<file path="config.mk">
export PLATFORM = ihp-sg13g2
export DESIGN_NAME = pe_mac_sequencer
export DESIGN_NICKNAME = d
export VERILOG_FILES = /design/src/rtl/pe_ctrl_pkg.sv /design/src/rtl/pe_loop_counter.sv /design/src/rtl/pe_mac_sequencer.sv
export SDC_FILE = /design/constraint.sdc
export NUM_CORES = 1
export LEC_CHECK = 0
export BUFFER_PORTS_ARGS = -buffer_cell sg13g2_buf_2
export CORE_ASPECT_RATIO = 0.75
export CORE_MARGIN = 24
export CORE_UTILIZATION = 51
export DETAILED_ROUTE_END_ITERATION = 8
export GPL_ROUTABILITY_DRIVEN = 0
export PLACE_DENSITY = 0.77
export SLEW_MARGIN = 5
export SYNTH_ARGS = -nofsm -noshare
export SYNTH_HDL_FRONTEND = slang
export SYNTH_HIERARCHICAL = 1
export SYNTH_SLANG_ARGS = --single-unit
</file>
<file path="constraint.sdc">
create_clock -name clk -period 1.7 [get_ports clk]
set_input_delay 0.34 -clock clk [delete_from_list [all_inputs] [get_ports clk]]
set_output_delay 0.34 -clock clk [all_outputs]
set_load 0.1 [all_outputs]
</file>
<file path="src/rtl/pe_ctrl_pkg.sv">
`default_nettype none
// ------------------------------------------------------------------
// pe_ctrl_pkg : shared state encoding and select constants for the
//               PE MAC sequencer.  Rev 1.0
// ------------------------------------------------------------------
package pe_ctrl_pkg;

  typedef enum logic [1:0] {
    ST_IDLE  = 2'd0,
    ST_LOAD  = 2'd1,
    ST_MAC   = 2'd2,
    ST_DRAIN = 2'd3
  } state_t;

  // Datapath select encodings
  localparam logic SEL_IPSUM = 1'b1;
  localparam logic SEL_MULT  = 1'b0;
  localparam logic SEL_ZERO  = 1'b1;
  localparam logic SEL_PSUM  = 1'b0;
  localparam logic OPSUM_ON  = 1'b0;
  localparam logic OPSUM_OFF = 1'b1;

  localparam int DEF_CNT_W = 8;
  localparam int DEF_CH_W  = 4;

endpackage
`default_nettype wire

</file>
<file path="src/rtl/pe_loop_counter.sv">
`default_nettype none
// ------------------------------------------------------------------
// pe_loop_counter : loop counter with clear priority and full-width
//                   terminal-count compare.  Rev 1.0
// ------------------------------------------------------------------
module pe_loop_counter #(
  parameter int WIDTH = 8
) (
  input  logic             clk,
  input  logic             rstn,
  input  logic             en,
  input  logic             clr,
  input  logic [WIDTH-1:0] term,
  output logic             at_term
);

  logic [WIDTH-1:0] cnt_q;
  logic [WIDTH-1:0] cnt_d;

  always_comb begin
    cnt_d = cnt_q;
    if (clr) begin
      cnt_d = '0;
    end else if (en) begin
      cnt_d = cnt_q + WIDTH'(1);
    end
  end

  always_ff @(posedge clk or negedge rstn) begin
    if (!rstn) begin
      cnt_q <= '0;
    end else begin
      cnt_q <= cnt_d;
    end
  end

  assign at_term = (cnt_q == term);

endmodule
`default_nettype wire

</file>
<file path="src/rtl/pe_mac_sequencer.sv">
`default_nettype none
// ------------------------------------------------------------------
// pe_mac_sequencer : stall-tolerant multi-channel MAC control FSM
//                    driving one PE's select lines.  Rev 1.0
// ------------------------------------------------------------------
module pe_mac_sequencer
  import pe_ctrl_pkg::*;
#(
  parameter int CNT_W = DEF_CNT_W,
  parameter int CH_W  = DEF_CH_W
) (
  input  logic             clk,
  input  logic             rstn,
  input  logic             start,
  input  logic [CNT_W-1:0] kernel_size,
  input  logic [CH_W-1:0]  num_ch,
  input  logic             acc_ch,
  input  logic             in_valid,
  output logic             mac_en,
  output logic             mult_seln,
  output logic             acc_seln,
  output logic             opsum_seln,
  output logic             opsum_valid,
  input  logic             opsum_ready,
  output logic             busy,
  output logic             done,
  output logic             cfg_err
);

  state_t           state_q, state_d;
  logic [CNT_W-1:0] kernel_size_q, kernel_size_d;
  logic [CH_W-1:0]  num_ch_q, num_ch_d;
  logic             acc_ch_q, acc_ch_d;
  logic             done_q, done_d;
  logic             cfg_err_q, cfg_err_d;

  logic w_cfg_ok;
  logic w_beat_acc;
  logic w_beat_last;
  logic w_ch_last;
  logic w_final_hs;
  logic w_job_accept;
  logic w_beat_en, w_beat_clr;
  logic w_ch_en, w_ch_clr;

  assign w_cfg_ok     = (kernel_size != '0) && (num_ch != '0);
  assign w_beat_acc   = (state_q == ST_MAC) && in_valid;
  assign w_final_hs   = (state_q == ST_DRAIN) && opsum_ready && w_ch_last;
  assign w_job_accept = start && w_cfg_ok && ((state_q == ST_IDLE) || w_final_hs);

  assign w_beat_en  = w_beat_acc && !w_beat_last;
  assign w_beat_clr = (w_beat_acc && w_beat_last) || w_job_accept || w_final_hs;
  // Channel advances either inside MAC (accumulate mode) or on a non-final drain handshake
  assign w_ch_en    = (w_beat_acc && w_beat_last && !w_ch_last && acc_ch_q)
                   || ((state_q == ST_DRAIN) && opsum_ready && !w_ch_last);
  assign w_ch_clr   = w_final_hs || w_job_accept;

  pe_loop_counter #(.WIDTH(CNT_W)) u_beat_cnt (
    .clk     (clk),
    .rstn    (rstn),
    .en      (w_beat_en),
    .clr     (w_beat_clr),
    .term    (kernel_size_q - CNT_W'(1)),
    .at_term (w_beat_last)
  );

  pe_loop_counter #(.WIDTH(CH_W)) u_ch_cnt (
    .clk     (clk),
    .rstn    (rstn),
    .en      (w_ch_en),
    .clr     (w_ch_clr),
    .term    (num_ch_q - CH_W'(1)),
    .at_term (w_ch_last)
  );

  always_ff @(posedge clk or negedge rstn) begin
    if (!rstn) begin
      state_q       <= ST_IDLE;
      kernel_size_q <= '0;
      num_ch_q      <= '0;
      acc_ch_q      <= 1'b0;
      done_q        <= 1'b0;
      cfg_err_q     <= 1'b0;
    end else begin
      state_q       <= state_d;
      kernel_size_q <= kernel_size_d;
      num_ch_q      <= num_ch_d;
      acc_ch_q      <= acc_ch_d;
      done_q        <= done_d;
      cfg_err_q     <= cfg_err_d;
    end
  end

  always_comb begin
    state_d       = state_q;
    kernel_size_d = kernel_size_q;
    num_ch_d      = num_ch_q;
    acc_ch_d      = acc_ch_q;
    done_d        = 1'b0;
    cfg_err_d     = 1'b0;
    if (w_job_accept) begin
      kernel_size_d = kernel_size;
      num_ch_d      = num_ch;
      acc_ch_d      = acc_ch;
    end
    case (state_q)
      ST_IDLE: begin
        if (start) begin
          if (w_cfg_ok) state_d = ST_LOAD;
          else          cfg_err_d = 1'b1;
        end
      end
      ST_LOAD: state_d = ST_MAC;
      ST_MAC: begin
        if (w_beat_acc && w_beat_last && (w_ch_last || !acc_ch_q)) begin
          state_d = ST_DRAIN;
        end
      end
      ST_DRAIN: begin
        if (opsum_ready) begin
          if (!w_ch_last) begin
            state_d = ST_LOAD;
          end else begin
            done_d = 1'b1;
            if (start && w_cfg_ok) begin
              state_d = ST_LOAD;
            end else begin
              state_d   = ST_IDLE;
              cfg_err_d = start;
            end
          end
        end
      end
      default: state_d = ST_IDLE;
    endcase
  end

  always_comb begin
    mac_en      = 1'b0;
    mult_seln   = SEL_IPSUM;
    acc_seln    = SEL_ZERO;
    opsum_seln  = OPSUM_OFF;
    opsum_valid = 1'b0;
    busy        = 1'b1;
    case (state_q)
      ST_IDLE: busy = 1'b0;
      ST_LOAD: ;
      ST_MAC: begin
        mac_en    = in_valid;
        mult_seln = SEL_MULT;
        acc_seln  = SEL_PSUM;
      end
      ST_DRAIN: begin
        mult_seln   = SEL_MULT;
        acc_seln    = SEL_PSUM;
        opsum_seln  = OPSUM_ON;
        opsum_valid = 1'b1;
      end
      default: busy = 1'b0;
    endcase
  end

  assign done    = done_q;
  assign cfg_err = cfg_err_q;

endmodule
`default_nettype wire

</file>
<file path="ihp-sg13g2_excerpts/config.mk">
# Some lines of ihp-sg13g2/config.mk
# A value set with ?= is a default, which the design's own settings replace.
export DONT_USE_CELLS += \
sg13g2_lgcp_1 \
sg13g2_sighold \
sg13g2_slgcp_1 \
sg13g2_dfrbp_2
export CORE_MARGIN ?= 17.5
export PLACE_DENSITY ?= 0.65
export MIN_ROUTING_LAYER    ?= Metal2
export MAX_ROUTING_LAYER    ?= Metal5
</file>
<file path="ihp-sg13g2_excerpts/tech.lef">
# Some lines of ihp-sg13g2/lef/sg13g2_tech.lef
LAYER Metal1
  TYPE ROUTING ;
  DIRECTION HORIZONTAL ;
  PITCH 0.42 ;
  WIDTH 0.16 ;
END Metal1
LAYER Metal2
  TYPE ROUTING ;
  DIRECTION VERTICAL ;
  PITCH 0.48 ;
  WIDTH 0.20 ;
END Metal2
LAYER Metal3
  TYPE ROUTING ;
  DIRECTION HORIZONTAL ;
  PITCH 0.42 ;
  WIDTH 0.20 ;
END Metal3
LAYER Metal4
  TYPE ROUTING ;
  DIRECTION VERTICAL ;
  PITCH 0.48 ;
  WIDTH 0.20 ;
END Metal4
LAYER Metal5
  TYPE ROUTING ;
  DIRECTION HORIZONTAL ;
  PITCH 0.42 ;
  WIDTH 0.20 ;
END Metal5
# Some lines of ihp-sg13g2/lef/sg13g2_stdcell.lef
SITE CoreSite
  CLASS CORE ;
  SIZE 0.48 BY 3.78 ;
END CoreSite
</file>
<file path="ihp-sg13g2_excerpts/setRC.tcl">
# Some lines of ihp-sg13g2/setRC.tcl
# Resistance in kohm and capacitance in pF, per um of wire. Final timing uses extracted values instead.
set_layer_rc -layer Metal2 -resistance 2.53519E-03 -capacitance 1.69121E-04
set_layer_rc -layer Metal3 -resistance 1.54329E-03 -capacitance 1.82832E-04
set_layer_rc -layer Metal4 -resistance 6.31424E-04 -capacitance 1.66454E-04
set_layer_rc -layer Metal5 -resistance 6.84051E-04 -capacitance 8.57431E-05
set_wire_rc -signal -resistance 2.07259E-03 -capacitance 1.73072E-04
set_wire_rc -clock -resistance 2.48603E-03 -capacitance 1.44812E-04
</file>
<file path="ihp-sg13g2_excerpts/cells.lib">
/* Parts of the Liberty data used for synthesis and timing (excerpt, values as in the source).
   Cells: for some kinds of gate, the type with the most total area after synthesis of run 1. It
   also covers part of the worst setup path after layout of run 1. Some of that path's arcs have
   their delay table, with only the index points near the path's slews and loads. Where several
   tables fit an arc's edges, the slowest sets its delay; tables that set no delay on this path are
   left out. Everything else is left out. */
/* ihp-sg13g2/lib/sg13g2_stdcell_typ_1p20V_25C.lib */
library (sg13g2_stdcell_typ_1p20V_25C) {
  delay_model : table_lookup;
  capacitive_load_unit (1,pf);
  leakage_power_unit : "1pW";
  time_unit : "1ns";
  voltage_unit : "1V";
  nom_temperature : 25;
  nom_voltage : 1.2;
  operating_conditions (sg13g2_stdcell_typ_1p20V_25C) {
    process : 1;
    temperature : 25;
    voltage : 1.2;
  }
  lu_table_template (TIMING_DELAY_7x7ds1) {
    variable_1 : input_net_transition;
    variable_2 : total_output_net_capacitance;
  }
  cell (sg13g2_a21oi_2) {
    area : 14.5152;
    pin (Y) {
      direction : "output";
      function : "!((A1*A2)+B1)";
      timing () {
        related_pin : "A1";
        timing_sense : negative_unate;
        timing_type : combinational;
        cell_rise (TIMING_DELAY_7x7ds1) {
          index_1 ("0.0186, 0.0966");
          index_2 ("0.001, 0.0468");
          values ( \
            "0.0426892, 0.17852", \
            "0.0672979, 0.210893" \
          );
        }
      }
    }
    pin (A1) {
      direction : "input";
      capacitance : 0.00581304;
    }
    pin (A2) {
      direction : "input";
      capacitance : 0.00608028;
    }
    pin (B1) {
      direction : "input";
      capacitance : 0.00564011;
    }
  }
  cell (sg13g2_buf_1) {
    area : 7.2576;
    pin (X) {
      direction : "output";
      function : "A";
      timing () {
        related_pin : "A";
        timing_sense : positive_unate;
        timing_type : combinational;
        cell_rise (TIMING_DELAY_7x7ds1) {
          index_1 ("0.0966, 0.174, 0.3294");
          index_2 ("0.001, 0.0234");
          values ( \
            "0.0829743, 0.149228", \
            "0.103788, 0.170779", \
            "0.132908, 0.202704" \
          );
        }
      }
    }
    pin (A) {
      direction : "input";
      capacitance : 0.00226339;
    }
  }
  cell (sg13g2_dfrbpq_1) {
    area : 48.9888;
    cell_leakage_power : 510.516;
    pin (Q) {
      direction : "output";
      function : "IQ";
      timing () {
        related_pin : "CLK";
        timing_sense : non_unate;
        timing_type : rising_edge;
        cell_fall (TIMING_DELAY_7x7ds1) {
          index_1 ("0.0186, 0.0966");
          index_2 ("0.001, 0.0234");
          values ( \
            "0.154285, 0.209118", \
            "0.191894, 0.246853" \
          );
        }
      }
    }
    pin (CLK) {
      direction : "input";
      capacitance : 0.00276968;
    }
    pin (D) {
      direction : "input";
      capacitance : 0.00141962;
    }
    pin (RESET_B) {
      direction : "input";
      capacitance : 0.00508666;
    }
    ff (IQ,IQN) {
      clear : "RESET_B'";
      clocked_on : "CLK";
      next_state : "D";
    }
  }
  cell (sg13g2_mux2_1) {
    area : 18.144;
    cell_leakage_power : 246.339;
    pin (X) {
      direction : "output";
      function : "(!S*A0)+(S*A1)";
    }
    pin (A0) {
      direction : "input";
      capacitance : 0.00278055;
    }
    pin (A1) {
      direction : "input";
      capacitance : 0.00288461;
    }
    pin (S) {
      direction : "input";
      capacitance : 0.00505031;
    }
  }
  cell (sg13g2_nand3_1) {
    area : 9.072;
    pin (Y) {
      direction : "output";
      function : "!(A*B*C)";
      timing () {
        related_pin : "A";
        timing_sense : negative_unate;
        timing_type : combinational;
        cell_fall (TIMING_DELAY_7x7ds1) {
          index_1 ("0.0186, 0.0966");
          index_2 ("0.001, 0.0234, 0.039");
          values ( \
            "0.0439296, 0.180243, 0.273306", \
            "0.0694206, 0.217081, 0.310674" \
          );
        }
      }
    }
    pin (A) {
      direction : "input";
      capacitance : 0.00287977;
    }
    pin (B) {
      direction : "input";
      capacitance : 0.00300949;
    }
    pin (C) {
      direction : "input";
      capacitance : 0.00297917;
    }
  }
  cell (sg13g2_nor2_1) {
    area : 7.2576;
    cell_leakage_power : 82.9235;
    pin (Y) {
      direction : "output";
      function : "!(A+B)";
    }
    pin (A) {
      direction : "input";
      capacitance : 0.00304068;
    }
    pin (B) {
      direction : "input";
      capacitance : 0.00291906;
    }
  }
  cell (sg13g2_nor2_2) {
    area : 10.8864;
    pin (Y) {
      direction : "output";
      function : "!(A+B)";
      timing () {
        related_pin : "B";
        timing_sense : negative_unate;
        timing_type : combinational;
        cell_rise (TIMING_DELAY_7x7ds1) {
          index_1 ("0.0186, 0.0966, 0.174, 0.3294");
          index_2 ("0.001, 0.0234, 0.039");
          values ( \
            "0.0310609, 0.0993172, 0.144975", \
            "0.0515849, 0.133242, 0.179925", \
            "0.062146, 0.161613, 0.212425", \
            "0.0767924, 0.204997, 0.266687" \
          );
        }
      }
    }
    pin (A) {
      direction : "input";
      capacitance : 0.00580332;
    }
    pin (B) {
      direction : "input";
      capacitance : 0.00560432;
    }
  }
  cell (sg13g2_xnor2_1) {
    area : 14.5152;
    cell_leakage_power : 194.767;
    pin (Y) {
      direction : "output";
      function : "!(A^B)";
      timing () {
        related_pin : "B";
        timing_sense : positive_unate;
        timing_type : combinational;
        when : "A";
        cell_rise (TIMING_DELAY_7x7ds1) {
          index_1 ("0.0186, 0.0966");
          index_2 ("0.001, 0.0234");
          values ( \
            "0.0680719, 0.134896", \
            "0.100331, 0.168662" \
          );
        }
      }
    }
    pin (A) {
      direction : "input";
      capacitance : 0.00562179;
    }
    pin (B) {
      direction : "input";
      capacitance : 0.00508831;
    }
  }
}
</file>
# [Use of the excerpt's cells after synthesis of run 1]
[synth_cell_usage] cell_type="dfrbpq_1" count=29 area_um2=1420.7
[synth_cell_usage] cell_type="xnor2_1" count=15 area_um2=217.7
[synth_cell_usage] cell_type="mux2_1" count=8 area_um2=145.2
[synth_cell_usage] cell_type="nor2_1" count=11 area_um2=79.8
[synth_cell_usage] cell_type="nand3_1" count=8 area_um2=72.6
[synth_cell_usage] cell_type="buf_1" count=1 area_um2=7.3
[synth_cell_usage] cell_type="other types (20)" count=78 area_um2=901.8
[synth_cell_usage] cell_type="all cells" count=150 area_um2=2845.0

# [Slew, load and delay along the final worst setup path of run 1]
# Extracted parasitics: loads include the wires, and delays are computed at the effective capacitance, not at the whole load.
[layout_path_start] kind="register to register" launch_clk_at_ns=0.2109
[layout_arcs] cell_type="dfrbpq_1" pins="CLK -> Q" edges="rise -> fall" wire_delay_in_ns=0.0000 in_slew_ns=0.0337 fanout=2 output_load_pF=0.0060 cell_delay_ns=0.1738
[layout_arcs] cell_type="or3_1" pins="A -> X" edges="fall -> fall" wire_delay_in_ns=0.0000 in_slew_ns=0.0279 fanout=3 output_load_pF=0.0128 cell_delay_ns=0.1755
[layout_arcs] cell_type="nor4_2" pins="C -> Y" edges="fall -> rise" wire_delay_in_ns=0.0001 in_slew_ns=0.0628 fanout=2 output_load_pF=0.0083 cell_delay_ns=0.1492
[layout_arcs] cell_type="buf_1" pins="A -> X" edges="rise -> rise" wire_delay_in_ns=0.0001 in_slew_ns=0.1318 fanout=1 output_load_pF=0.0061 cell_delay_ns=0.1075
[layout_arcs] cell_type="xor2_1" pins="B -> X" edges="rise -> rise" wire_delay_in_ns=0.0001 in_slew_ns=0.0376 fanout=1 output_load_pF=0.0062 cell_delay_ns=0.1127
[layout_arcs] cell_type="xnor2_1" pins="B -> Y" edges="rise -> rise" wire_delay_in_ns=0.0001 in_slew_ns=0.0794 fanout=1 output_load_pF=0.0037 cell_delay_ns=0.1013
[layout_arcs] cell_type="nand4_1" pins="A -> Y" edges="rise -> fall" wire_delay_in_ns=0.0000 in_slew_ns=0.0688 fanout=1 output_load_pF=0.0076 cell_delay_ns=0.1277
[layout_arcs] cell_type="nor2_2" pins="B -> Y" edges="fall -> rise" wire_delay_in_ns=0.0001 in_slew_ns=0.1202 fanout=3 output_load_pF=0.0140 cell_delay_ns=0.1053
[layout_arcs] cell_type="nand3_1" pins="A -> Y" edges="rise -> fall" wire_delay_in_ns=0.0003 in_slew_ns=0.0880 fanout=1 output_load_pF=0.0065 cell_delay_ns=0.1024
[layout_arcs] cell_type="a21oi_2" pins="A1 -> Y" edges="fall -> rise" wire_delay_in_ns=0.0000 in_slew_ns=0.0844 fanout=3 output_load_pF=0.0147 cell_delay_ns=0.1060
[layout_arcs] cell_type="nand4_1" pins="A -> Y" edges="rise -> fall" wire_delay_in_ns=0.0002 in_slew_ns=0.0874 fanout=1 output_load_pF=0.0082 cell_delay_ns=0.1394
[layout_arcs] cell_type="xor2_1" pins="B -> X" edges="fall -> fall" wire_delay_in_ns=0.0001 in_slew_ns=0.1285 fanout=1 output_load_pF=0.0046 cell_delay_ns=0.1310
[layout_arcs] cell_type="nor2_1" pins="B -> Y" edges="fall -> rise" wire_delay_in_ns=0.0000 in_slew_ns=0.0647 fanout=1 output_load_pF=0.0040 cell_delay_ns=0.0674
[layout_path_end] arrival_ns=1.8114 t_required_ns=1.7923 path_slack_ns=-0.0191

==> summary.md, run 1 <==
| Metric | Value |
|---|---|
| Number of global-route vias before repair | ~1200 |
| I/O Buffers | 25 |
| Most area-consuming cells after synthesis | dfrbpq_1 50%, xnor2_1 7.7%, xor2_1 7.1%, mux2_1 5.1%, mux2_2 3.5% |
| Critical Path RT | ~1800 ps |
| WP data arrival | between 1500 and 2000 ps |
| Synth area leader | dfrbpq_1 |
| Non-filler cells, final | roughly 200 |
| Max-fanout violation count | 0 |
| CTS buffer count | 9 |
| Dpl cells | between 150 and 200 |
| CTS tree | done |
| Crit path buffers/inverters | 1 |
| DIE AREA | 0.0151 mm² |
| Tightest Pin Transition | between 200 and 300 ps |
| Hold Crit Class | in2reg |
| Synth Area per Inst | about 19 µm² |
| Clk pin slew, worst setup/hold paths | roughly 40 ps |
| Initial Utilization | a little over half |
| Total congestion overflow | 0 |
| First-pass GRT wire length | around 7600 µm |
| Initial drt markers | 92 |
| DP HPWL | approximately 4000 µm |
| Final net count | about 220 |
| Max cap viols | 0 |
| Crit path launch type | flop |
| Syn-to-layout area delta | 18.6% |
| Fin util | approximately two thirds |
| Seq/Total Area, Yosys | roughly half |
| Setup slack at placement | -58.1 ps |
| Worst VDD drop | 0.0143 V |
| Number of synthesis warnings | 5 |
| Setup violators final | 2 |
| Later-pin clock latency in the skew report | 220 ps |
| Register bit total from synthesis | 29 |
| Tap cells | 0 |
| Antenna Cells | 0 |
| Relative slew slack | ~90% |
| I/O pins | 26 |
| Leakage | 136 nW |
| Max stage delay on crit path | about 180 ps |
| Post-Syn Area | between 0.002 and 0.003 mm² |
| H-tree depth | 3 |
| Pwr Density | 860 mW/mm² |
| CTS Buffer Depth | 2 |
| Final setup margin | -19.1 ps |
| Tmin final | 1720 ps |
| Cells after synthesis | 150 |
| All-Layer GR Usage | between 4 and 5% |
| Clock Sinks | 29 |
| Failing checks | negative setup slack |
| Detailed Route WL | ~5000 µm |
| Synth top area share | 49.9% |
| Vias per cell | between 6 and 7 |
| Final hold slack | around 300 ps |
| Critical path class | reg2reg |
| Sequential cell area | 0.00143 mm² |
| Top Family by Delay on Critical Path | simple AND/OR/NAND/NOR gates |
| Mean routed wirelength per cell | between 20 and 25 µm |
| Fmax | approximately 580 MHz |
| Antenna violations before repair | 0 |
| Period utilisation layout | 101% |
| Share of cells above drive strength 1 | approximately 28% |
| Critical Path End Type | flop |
| Count of final max-slew check failures | 0 |
| Mapped Nets | approximately 170 |
| Site Rows | 16 |
| Yosys cell types | 26 |
| Hold Buf Count CTS | 0 |
| CORE AREA | around 0.0052 mm² |
| Outcome | finished with violations |
| Number of routed nets with antenna violations | 0 |
| Die height | 113 µm |
| Worst-path cell chain | or3_1 > nor4_2 > buf_1 > xor2_1 > xnor2_1 > nand4_1 > nor2_2 > nand3_1 > a21oi_2 > nand4_1 > xor2_1 > nor2_1 |
| Die W | approximately 130 µm |
| Crit path max fanout | 3 |
| Final Skew | roughly 6 ps |
| DRC | 0 |
| TritonRoute pass-1 iters | 4 |
| Final Hold Violating Endpoints | 0 |
| Crit-path slowest cell | or3_1 |
| Largest net degree at the start of global routing | 9 |
| Root buf cell | buf_4 |
| Via total after detailed routing | between 1000 and 1500 |
| Area of the multi-input gates | between 0.001 and 0.0015 mm² |
| RSZ-0062 raised after global routing | yes |
| Number of fill cells | between 200 and 300 |
## state kept, by name, indices dropped and copies added (netlist names)
name,count
num_ch_q,4
done,1
u_ch_cnt/cnt_q,4
cfg_err,1
kernel_size_q,8
acc_ch_q,1
u_beat_cnt/cnt_q,8
state_q,2
## routing by layer
layer | up-vias | global-route usage, % | routed length (µm)
Metal1 | 650 | - | -
Metal2 | 554 | 10.4 | 2490
Metal3 | 29 | 8.48 | 2400
Metal4 | 0 | 0 | 144
Metal5 | - | 0 | 0
## logic make-up (layout without fill, tap and decap cells)
group                  after synthesis  in the layout  synth area share, %
multiplexers                        13             13                 8.61
buffers and inverters               10             65                 4.02
flip-flops                          29             29                 49.9
XOR/XNOR                            29             29                 14.8
AO/OA/AOI/OAI                       11             11                 3.70
AND/OR/NAND/NOR                     58             58                 18.9
## placed cells by master, fill, tap and decap left out
cell type / netlist / routed
a21oi_1: 5 / 4
a21oi_2: 0 / 1
a221oi_1: 1 / 1
and2_1: 3 / 3
and3_1: 1 / 1
buf_1: 1 / 17
buf_2: 0 / 27
buf_4: 2 / 12
dfrbpq_1: 29 / 26
dfrbpq_2: 0 / 3
inv_1: 6 / 8
inv_2: 0 / 1
mux2_1: 8 / 8
mux2_2: 5 / 5
nand2_1: 10 / 9
nand2_2: 1 / 2
nand2b_1: 2 / 2
nand3_1: 8 / 8
nand4_1: 7 / 7
nor2_1: 11 / 9
nor2_2: 0 / 2
nor2b_1: 2 / 2
nor3_1: 2 / 1
nor3_2: 0 / 1
nor4_1: 4 / 2
nor4_2: 0 / 2
o21ai_1: 5 / 5
or2_2: 1 / 1
or3_1: 5 / 5
or4_1: 1 / 1
xnor2_1: 15 / 15
xor2_1: 14 / 14
## cells in the mapped netlist (all sizes together)
cell type and count:
a21oi 5, a221oi 1, and2 3, and3 1, buf 4, dfrbpq 29, inv 6, mux2 13
nand2 11, nand2b 2, nand3 8, nand4 7, nor2 11, nor2b 2, nor3 2, nor4 4
o21ai 5, or2 1, or3 5, or4 1, xnor2 15, xor2 14
## area by class of cell
| class | count | share of cell area, % |
|---|---|---|
| sequential | 29 | 42.3 |
| multi-input combinational | 111 | 40.2 |
| timing repair buffer | 47 | 12.2 |
| clock buffer | 9 | 3.87 |
| inverter | 6 | 1.02 |
| clock inverter | 3 | 0.484 |
## worst reg2reg max path: stages, from the launching register on
cell      delay (ps)
dfrbpq_1         170
or3_1            180
nor4_2           150
buf_1            110
xor2_1           110
xnor2_1          100
nand4_1          130
nor2_2           110
nand3_1          100
a21oi_2          110
nand4_1          140
xor2_1           130
nor2_1            70
## per-stage QoR
stage / power (W) / TNS (ps) / area, µm²
6_report: 0.00290 / -27.4 / 3370
5_1_grt: 0.00305 / -1670 / 3370
4_1_cts: 0.00287 / -12.5 / 3300
3_5_place_dp: 0.00249 / -289 / 3130
3_3_place_gp: 0.00245 / -21.8 / 3130
2_1_floorplan: 0.00227 / -103 / 2870
## report_power, final
group | total [W] | internal, W | switching (W)
Combinational | 0.00109 | 0.000490 | 0.000602
Clock | 0.000358 | 0.000198 | 0.000160
Sequential | 0.00145 | 0.00128 | 0.000170
## repair_timing
| item | CTS | global route |
|---|---|---|
| gates resized for setup | 2 | 8 |
| setup buffers | 1 | 6 |
| setup endpoints to repair | 19 | 24 |
| pin swaps | 3 | 13 |
## path summary, 6_finish.rpt
| kind | slack, ps | cells past startpoint | from | end |
|---|---|---|---|---|
| setup reg to reg | -20 | 12 | kernel_size_q[0] | u_ch_cnt/cnt_q[3] |
| hold / removal | 300 | 2 | start | cfg_err |
| min in group asynchronous | 370 | 1 | rstn | u_ch_cnt/cnt_q[3] |
| hold reg to reg | 340 | 1 | kernel_size_q[6] | kernel_size_q[6] |
| max in group asynchronous | 1010 | 2 | rstn | done |
| setup / recovery | -20 | 12 | kernel_size_q[0] | u_ch_cnt/cnt_q[3] |
Power figures use the tool's default switching activity.
==> run 2, diff against run 1 <==
--- a/config.mk
+++ b/config.mk
@@ -6,12 +6,12 @@
 export NUM_CORES = 1
 export LEC_CHECK = 0
 export BUFFER_PORTS_ARGS = -buffer_cell sg13g2_buf_2
-export CORE_ASPECT_RATIO = 0.75
+export CAP_MARGIN = 15
 export CORE_MARGIN = 24
-export CORE_UTILIZATION = 51
+export CORE_UTILIZATION = 60
 export DETAILED_ROUTE_END_ITERATION = 8
 export GPL_ROUTABILITY_DRIVEN = 0
-export PLACE_DENSITY = 0.77
+export PLACE_DENSITY = 0.85
 export SLEW_MARGIN = 5
 export SYNTH_ARGS = -nofsm -noshare
 export SYNTH_HDL_FRONTEND = slang
==> constraint.sdc (replaced) <==
create_clock -name clk -period 2.16 [get_ports clk]
set_input_delay 0.432 -clock clk [delete_from_list [all_inputs] [get_ports clk]]
set_output_delay 0.432 -clock clk [all_outputs]
set_load 0.1 [all_outputs]
==> run 2 against run 1 <==
The flow now finishes without violations. Maximum frequency fell by 14%. Worst hold slack improved by 41 ps. Clock power fell by 43%. Count of clock-buffer cells in the layout did not move. Sequential share of layout area rose by 2.2 points. Clock skew barely moved. Sequential cell count did not move. Cell count fell by 4.9%. Non-clock buffer count fell by 10. Register-to-register slack improved by 180 ps. Core utilization rose by 7.6 points. Routed wire length fell by 7.2%.
==> summary.md, run 2 (synthesis gave the netlist of run 1 again) <==
| Metric | Value |
|---|---|
| Antenna Cells | 0 (unchanged) |
| Final Skew | 5.71 ps (-0.176 ps) |
| Syn-to-layout area delta | 12.4% |
| Total congestion overflow | 0 (unchanged) |
| TritonRoute pass-1 iters | 4 (unchanged) |
| Clock Sinks | 29 (unchanged) |
| Final hold slack | 343 ps (+40.6 ps) |
| Fin util | 72.5% (+7.6 points) |
| I/O Buffers | 25 (unchanged) |
| Top Family by Delay on Critical Path | simple AND/OR/NAND/NOR gates |
| Critical Path RT | 2260 ps (+470 ps) |
| Max-fanout violation count | 0 (unchanged) |
| Top Registers | kernel_size_q (8), u_beat_cnt/cnt_q (8) |
| RSZ-0062 raised after global routing | no |
| Worst-path cell chain | or3_1 > nor4_2 > nand2b_1 > xnor2_1 > xnor2_1 > nand4_1 > nor2_1 > nand3_1 > a21oi_2 > nand4_1 > xor2_1 > nor2_1 |
| Relative slew slack | 87.3% (-0.87 points) |
| Initial drt markers | 107 (+16%) |
| Detailed Route WL | 4670 µm (-7.2%) |
| CORE AREA | 0.00441 mm² (-15%) |
| Commonest non-fill, non-tap cell in the layout | buf_2 |
| Placed Area | 0.00307 mm² (-2.0%) |
| Tap cells | 0 (unchanged) |
| Commonest non-fill, non-tap cells in the layout | 34 x buf_2, 29 x dfrbpq_1, 15 x xnor2_1 |
| Pwr Density | 666 mW/mm² (-23%) |
| Share of cells above drive strength 1 | 22.6% (-5.2 points) |
| Switching Power | 0.000698 W (-25%) |
| Critical Path End Type | flop |
| Critical path class | reg2reg |
| Reg power frac | 53.6% (+3.6 points) |
| Max cap viols | 0 (unchanged) |
| DRT Metal2 WL | 2480 µm (-0.32%) |
| Mean routed wirelength per cell | 24.0 µm (-2.4%) |
| Clk pin slew, worst setup/hold paths | 50 ps (about the same) |
| CTS buffer count | 9 (unchanged) |
| Site Rows | 17 (+1) |
| Worst VDD drop | 0.0100 V (-30%) |
| Leakage | 95.5 nW (-30%) |
| Final Cell Area | 0.00320 mm² (-5.2%) |
| Later-pin clock latency in the skew report | 230 ps (about the same) |
| Crit path launch type | flop |
| Hold Buf Count CTS | 0 (unchanged) |
| Final Hold Violating Endpoints | 0 (unchanged) |
| Metal4 wire length | 128 µm (-11%) |
| Crit path max fanout | 5 (+2) |
| I/O pins | 26 (unchanged) |
| Root buf cell | buf_2 |
| DIE AREA | 0.0137 mm² (-9.7%) |
| Crit path buffers/inverters | 0 (-1) |
| Logic pwr share | 36.8% (-0.8 points) |
| Via total after detailed routing | 1252 (+1.5%) |
| All-Layer GR Usage | 5.13% (+0.46 points) |
| Final net count | 212 (-4.5%) |
| Clock Power Share | 9.6% (-2.7 points) |
| Number of routed nets with antenna violations | 0 (unchanged) |
| Crit-path slowest cell | dfrbpq_1 |
| Largest net degree at the start of global routing | 9 (unchanged) |
| CTS tree | done |
| Die W | 117 µm (-13%) |
| Count of final max-slew check failures | 0 (unchanged) |
| CTS Buffer Depth | 2 (unchanged) |
| H-tree depth | 3 (unchanged) |
| Outcome | complete, no violations |
| Hold Crit Class | reg2reg |
| First-pass GRT wire length | 7650 µm (+0.47%) |
| Internal Power | 0.00143 W (-27%) |
| Period utilisation layout | 92.4% (-8.7 points) |
| Die height | 117 µm (+3.7%) |
| Antenna violations before repair | 0 (unchanged) |
| Sw Share | 32.8% (+0.65 points) |
| Number of global-route vias before repair | 1244 (+0.89%) |
| Setup_tns | 0 ps (+27.4 ps) |
| Initial Utilization | 64.5% (+9.8 points) |
| WP data arrival | 2100 ps (+290 ps) |
| Metal3 routed WL | 2040 µm (-15%) |
| DRC | 0 (unchanged) |
| Tightest Pin Transition | 319 ps (+21.9 ps) |
| Max stage delay on crit path | 220 ps (+40 ps) |
| Fmax | 501 MHz (-14%) |
| Tmin final | 2000 ps (+276 ps) |
| Vias per cell | 6.42 (+6.7%) |
| DP HPWL | 3810 µm (-4.7%) |
| Setup violators final | 0 (-2) |
==> run 2: changes by cell type in the layout (fill, tap and decap cells not counted), sizes merged <==
cell	previous run	this run
buf	56	46
==> run 2: power by group through the flow <==
| stage | logic [W] | clock network [W] | registers (W) |
|---|---|---|---|
| finish | 0.000784 | 0.000205 | 0.00114 |
| floorplan | 0.000649 | 0 | 0.00113 |
| global route | 0.000848 | 0.000233 | 0.00117 |
| detailed placement | 0.000776 | 0 | 0.00115 |
| global placement | 0.000753 | 0 | 0.00114 |
| CTS | 0.000779 | 0.000208 | 0.00114 |
==> run 2: what timing repair did <==
| action | CTS | global route |
|---|---|---|
| setup buffers | 0 | 1 |
| endpoints found under the setup margin | 0 | 7 |
| resized for setup | 0 | 2 |
==> run 2: path summary, 6_finish.rpt <==
kind                             startpoint             endpoint  slack (ps)  cells after the start
max                        kernel_size_q[0]    u_ch_cnt/cnt_q[3]         160                     12
min                                acc_ch_q             acc_ch_q         340                      1
max reg2reg                kernel_size_q[0]    u_ch_cnt/cnt_q[3]         160                     12
min reg2reg                        acc_ch_q             acc_ch_q         340                      1
max in group asynchronous              rstn  u_beat_cnt/cnt_q[7]        1280                      3
min in group asynchronous              rstn          num_ch_q[2]         410                      1
==> run 2: metal layers <==
| metal | track usage [%] | vias to the layer above | share of wire [%] |
|---|---|---|---|
| Metal3 | 8.03 | 46 | 44 |
| Metal1 | - | 627 | - |
| Metal5 | 0 | - | 0.43 |
| Metal4 | 0 | 8 | 2.7 |
| Metal2 | 13.1 | 571 | 53 |
==> run 2: per-stage QoR <==
step / worst slack, ps / std cells / power (W)
2_1_floorplan: 149 / 150 / 0.00178
3_3_place_gp: 228 / 182 / 0.00189
3_5_place_dp: 80.6 / 182 / 0.00193
4_1_cts: 51.2 / 194 / 0.00213
5_1_grt: 21.9 / 195 / 0.00225
6_report: 165 / 195 / 0.00213
==> run 2: area by class of cell <==
| type | count | area, µm² |
|---|---|---|
| clock buffer | 9 | 81.6 |
| clock inverter | 3 | 16.3 |
| inverter | 6 | 32.7 |
| fill | 192 | 1210 |
| sequential | 29 | 1420 |
| multi-input combinational | 111 | 1330 |
| timing repair buffer | 37 | 321 |
==> run 3, diff against run 2 <==
--- a/config.mk
+++ b/config.mk
@@ -8,10 +8,12 @@
 export BUFFER_PORTS_ARGS = -buffer_cell sg13g2_buf_2
 export CAP_MARGIN = 15
 export CORE_MARGIN = 24
-export CORE_UTILIZATION = 60
+export CORE_UTILIZATION = 56
 export DETAILED_ROUTE_END_ITERATION = 8
 export GPL_ROUTABILITY_DRIVEN = 0
-export PLACE_DENSITY = 0.85
+export GPL_TIMING_DRIVEN = 0
+export MAX_ROUTING_LAYER = Metal4
+export PLACE_DENSITY = 0.8
 export SLEW_MARGIN = 5
 export SYNTH_ARGS = -nofsm -noshare
 export SYNTH_HDL_FRONTEND = slang
==> constraint.sdc (replaced) <==
create_clock -name clk -period 1.9 [get_ports clk]
set_input_delay 0.38 -clock clk [delete_from_list [all_inputs] [get_ports clk]]
set_output_delay 0.38 -clock clk [all_outputs]
set_load 0.1 [all_outputs]
==> run 3 against run 2 <==
Clock power grew 58%. Count of clock-buffer cells in the layout stayed put. Global-route usage increased by 1.8 points. Die area is 4.2% higher. Setup slack worse by 130 ps. Sequential power rose by 15%. Critical path type unchanged.
==> summary.md, run 3 (synthesis gave the netlist of run 1 again) <==
| Metric | Value |
|---|---|
| Outcome | complete, no violations |
| Count of final max-slew check failures | 0 (unchanged) |
| Tmin final | 1860 ps (-134 ps) |
| Root buf cell | buf_4 |
| All-Layer GR Usage | 6.95% (+1.8 points) |
| Final Cell Area | 0.00350 mm² (+9.4%) |
| Fin util | 72.4% (-0.15 points) |
| Critical Path End Type | flop |
| Pwr Density | 756 mW/mm² (+14%) |
| Tightest Pin Transition | 234 ps (-85.2 ps) |
| Worst VDD drop | 0.00844 V (-16%) |
| Antenna Cells | 0 (unchanged) |
| Largest net degree at the start of global routing | 9 (unchanged) |
| Period utilisation layout | 97.9% (+5.6 points) |
| Metal4 wire length | 99 µm (-23%) |
| I/O Buffers | 25 (unchanged) |
| Metal3 routed WL | 2330 µm (+14%) |
| Setup violators final | 0 (unchanged) |
| Tap cells | 0 (unchanged) |
| Crit path max fanout | 4 (-1) |
| Initial Utilization | 58.9% (-5.6 points) |
| Dpl cells | 182 (unchanged) |
| Detailed Route WL | 5070 µm (+8.5%) |
| Fmax | 537 MHz (+7.2%) |
| H-tree depth | 3 (unchanged) |
| Hold Crit Class | reg2reg |
| DIE AREA | 0.0142 mm² (+4.2%) |
| Syn-to-layout area delta | 23.0% |
| DRT Metal2 WL | 2640 µm (+6.4%) |
| Leakage | 109 nW (+14%) |
| DP HPWL | 3660 µm (-3.8%) |
| Final net count | 229 (+8.0%) |
| Total congestion overflow | 0 (unchanged) |
| Max cap viols | 0 (unchanged) |
| Setup slack at placement | -299 ps (-380 ps) |
| Commonest non-fill, non-tap cell in the layout | buf_2 |
| CTS buffer count | 9 (unchanged) |
| Die height | 119 µm (+2.1%) |
| Number of routed nets with antenna violations | 0 (unchanged) |
| WP data arrival | 1950 ps (-150 ps) |
| Antenna violations before repair | 0 (unchanged) |
| RSZ-0062 raised after global routing | yes |
| Crit path launch type | flop |
| First-pass GRT wire length | 7730 µm (+0.94%) |
| CTS tree | done |
| Site Rows | 18 (+1) |
| Via total after detailed routing | 1243 (-0.72%) |
| Critical path class | reg2reg |
| Initial drt markers | 73 (-32%) |
| Mean routed wirelength per cell | 23.9 µm (-0.22%) |
| Max-fanout violation count | 0 (unchanged) |
| Number of global-route vias before repair | 1291 (+3.8%) |
| CTS Buffer Depth | 2 (unchanged) |
| Final setup margin | 39.1 ps (-126 ps) |
| Commonest non-fill, non-tap cells in the layout | 25 x buf_2, 24 x buf_1, 24 x dfrbpq_1 |
| Clk pin slew, worst setup/hold paths | 40 ps (about the same) |
| Non-filler cells, final | 212 (+8.7%) |
| Placed Area | 0.00312 mm² (+1.8%) |
| Relative slew slack | 90.7% (+3.4 points) |
| Clock Sinks | 29 (unchanged) |
| TritonRoute pass-1 iters | 4 (unchanged) |
| Final Skew | 4.48 ps (-1.23 ps) |
| Final Hold Violating Endpoints | 0 (unchanged) |
| Later-pin clock latency in the skew report | 210 ps (-20 ps) |
| Die W | 119 µm (+2.1%) |
| I/O pins | 26 (unchanged) |
| CORE AREA | 0.00483 mm² (+9.6%) |
| Vias per cell | 5.86 (-8.7%) |
| Hold Buf Count CTS | 0 (unchanged) |
| Share of cells above drive strength 1 | 28.3% (+5.7 points) |
| Top Registers | kernel_size_q (8), u_beat_cnt/cnt_q (8) |
| Critical Path RT | 1990 ps (-270 ps) |
| DRC | 0 (unchanged) |
-- run 3: cell types whose count changed in the layout (fill, tap and decap cells not counted), sizes merged --
cell	before	now
buf	46	63
-- run 3: critical path, cell delays in order, from the launching register on --
cell and delay, ps:
dfrbpq_2 200, or3_1 200, nor4_2 150, buf_1 110, xor2_1 120, xnor2_1 110, nand4_1 140, nor2_2 130
nand3_1 140, a21oi_2 130, nand4_1 130, xor2_1 120, nor2_1 60
-- run 3: layer usage --
metal | share of wire [%] | track usage (%) | up-vias
Metal4 | 2.0 | 0 | 0
Metal5 | 0 | - | -
Metal2 | 52 | 11.7 | 566
Metal3 | 46 | 8.62 | 18
Metal1 | - | - | 659
-- run 3: stage by stage --
step / hold slack (ps) / power (W) / TNS, ps
finish: 334 / 0.00265 / 0
floorplan: 300 / 0.00202 / 0
CTS: 331 / 0.00257 / 0
global placement: 322 / 0.00216 / -453
global route: 322 / 0.00279 / -436
detailed placement: 327 / 0.00221 / -4270
-- run 3: where the power goes --
group,internal (W),switching (W)
logic,0.000470,0.000538
registers,0.00115,0.000162
clock network,0.000177,0.000146
total,0.00180,0.000847
-- run 3: timing repair --
item,in CTS,in global routing
endpoints found under the setup margin,18,18
pin swaps,3,18
cloned,0,0
resized for setup,6,12
setup buffers,3,16
-- run 3: area by class of cell --
| cell class | instances | area [µm²] |
|---|---|---|
| Clock buffer | 9 | 131 |
| Timing Repair Buffer | 51 | 455 |
| Multi-Input combinational cell | 111 | 1360 |
| Clock inverter | 3 | 16.3 |
| Buffer | 3 | 67.1 |
| Inverter | 6 | 34.5 |
| Fill cell | 207 | 1340 |
| Sequential cell | 29 | 1430 |
-- run 3: path summary, 6_finish.rpt --
path,start,to,slack [ps],cells after the start
max in group asynchronous,rstn,u_beat_cnt/cnt_q[6],1150,3
worst max-delay path,kernel_size_q[2],u_ch_cnt/cnt_q[3],40,12
worst max register to register,kernel_size_q[2],u_ch_cnt/cnt_q[3],40,12
worst min register to register,u_beat_cnt/cnt_q[7],u_beat_cnt/cnt_q[7],330,2
worst min-delay path,u_beat_cnt/cnt_q[7],u_beat_cnt/cnt_q[7],330,2
min in group asynchronous,rstn,u_beat_cnt/cnt_q[1],660,3
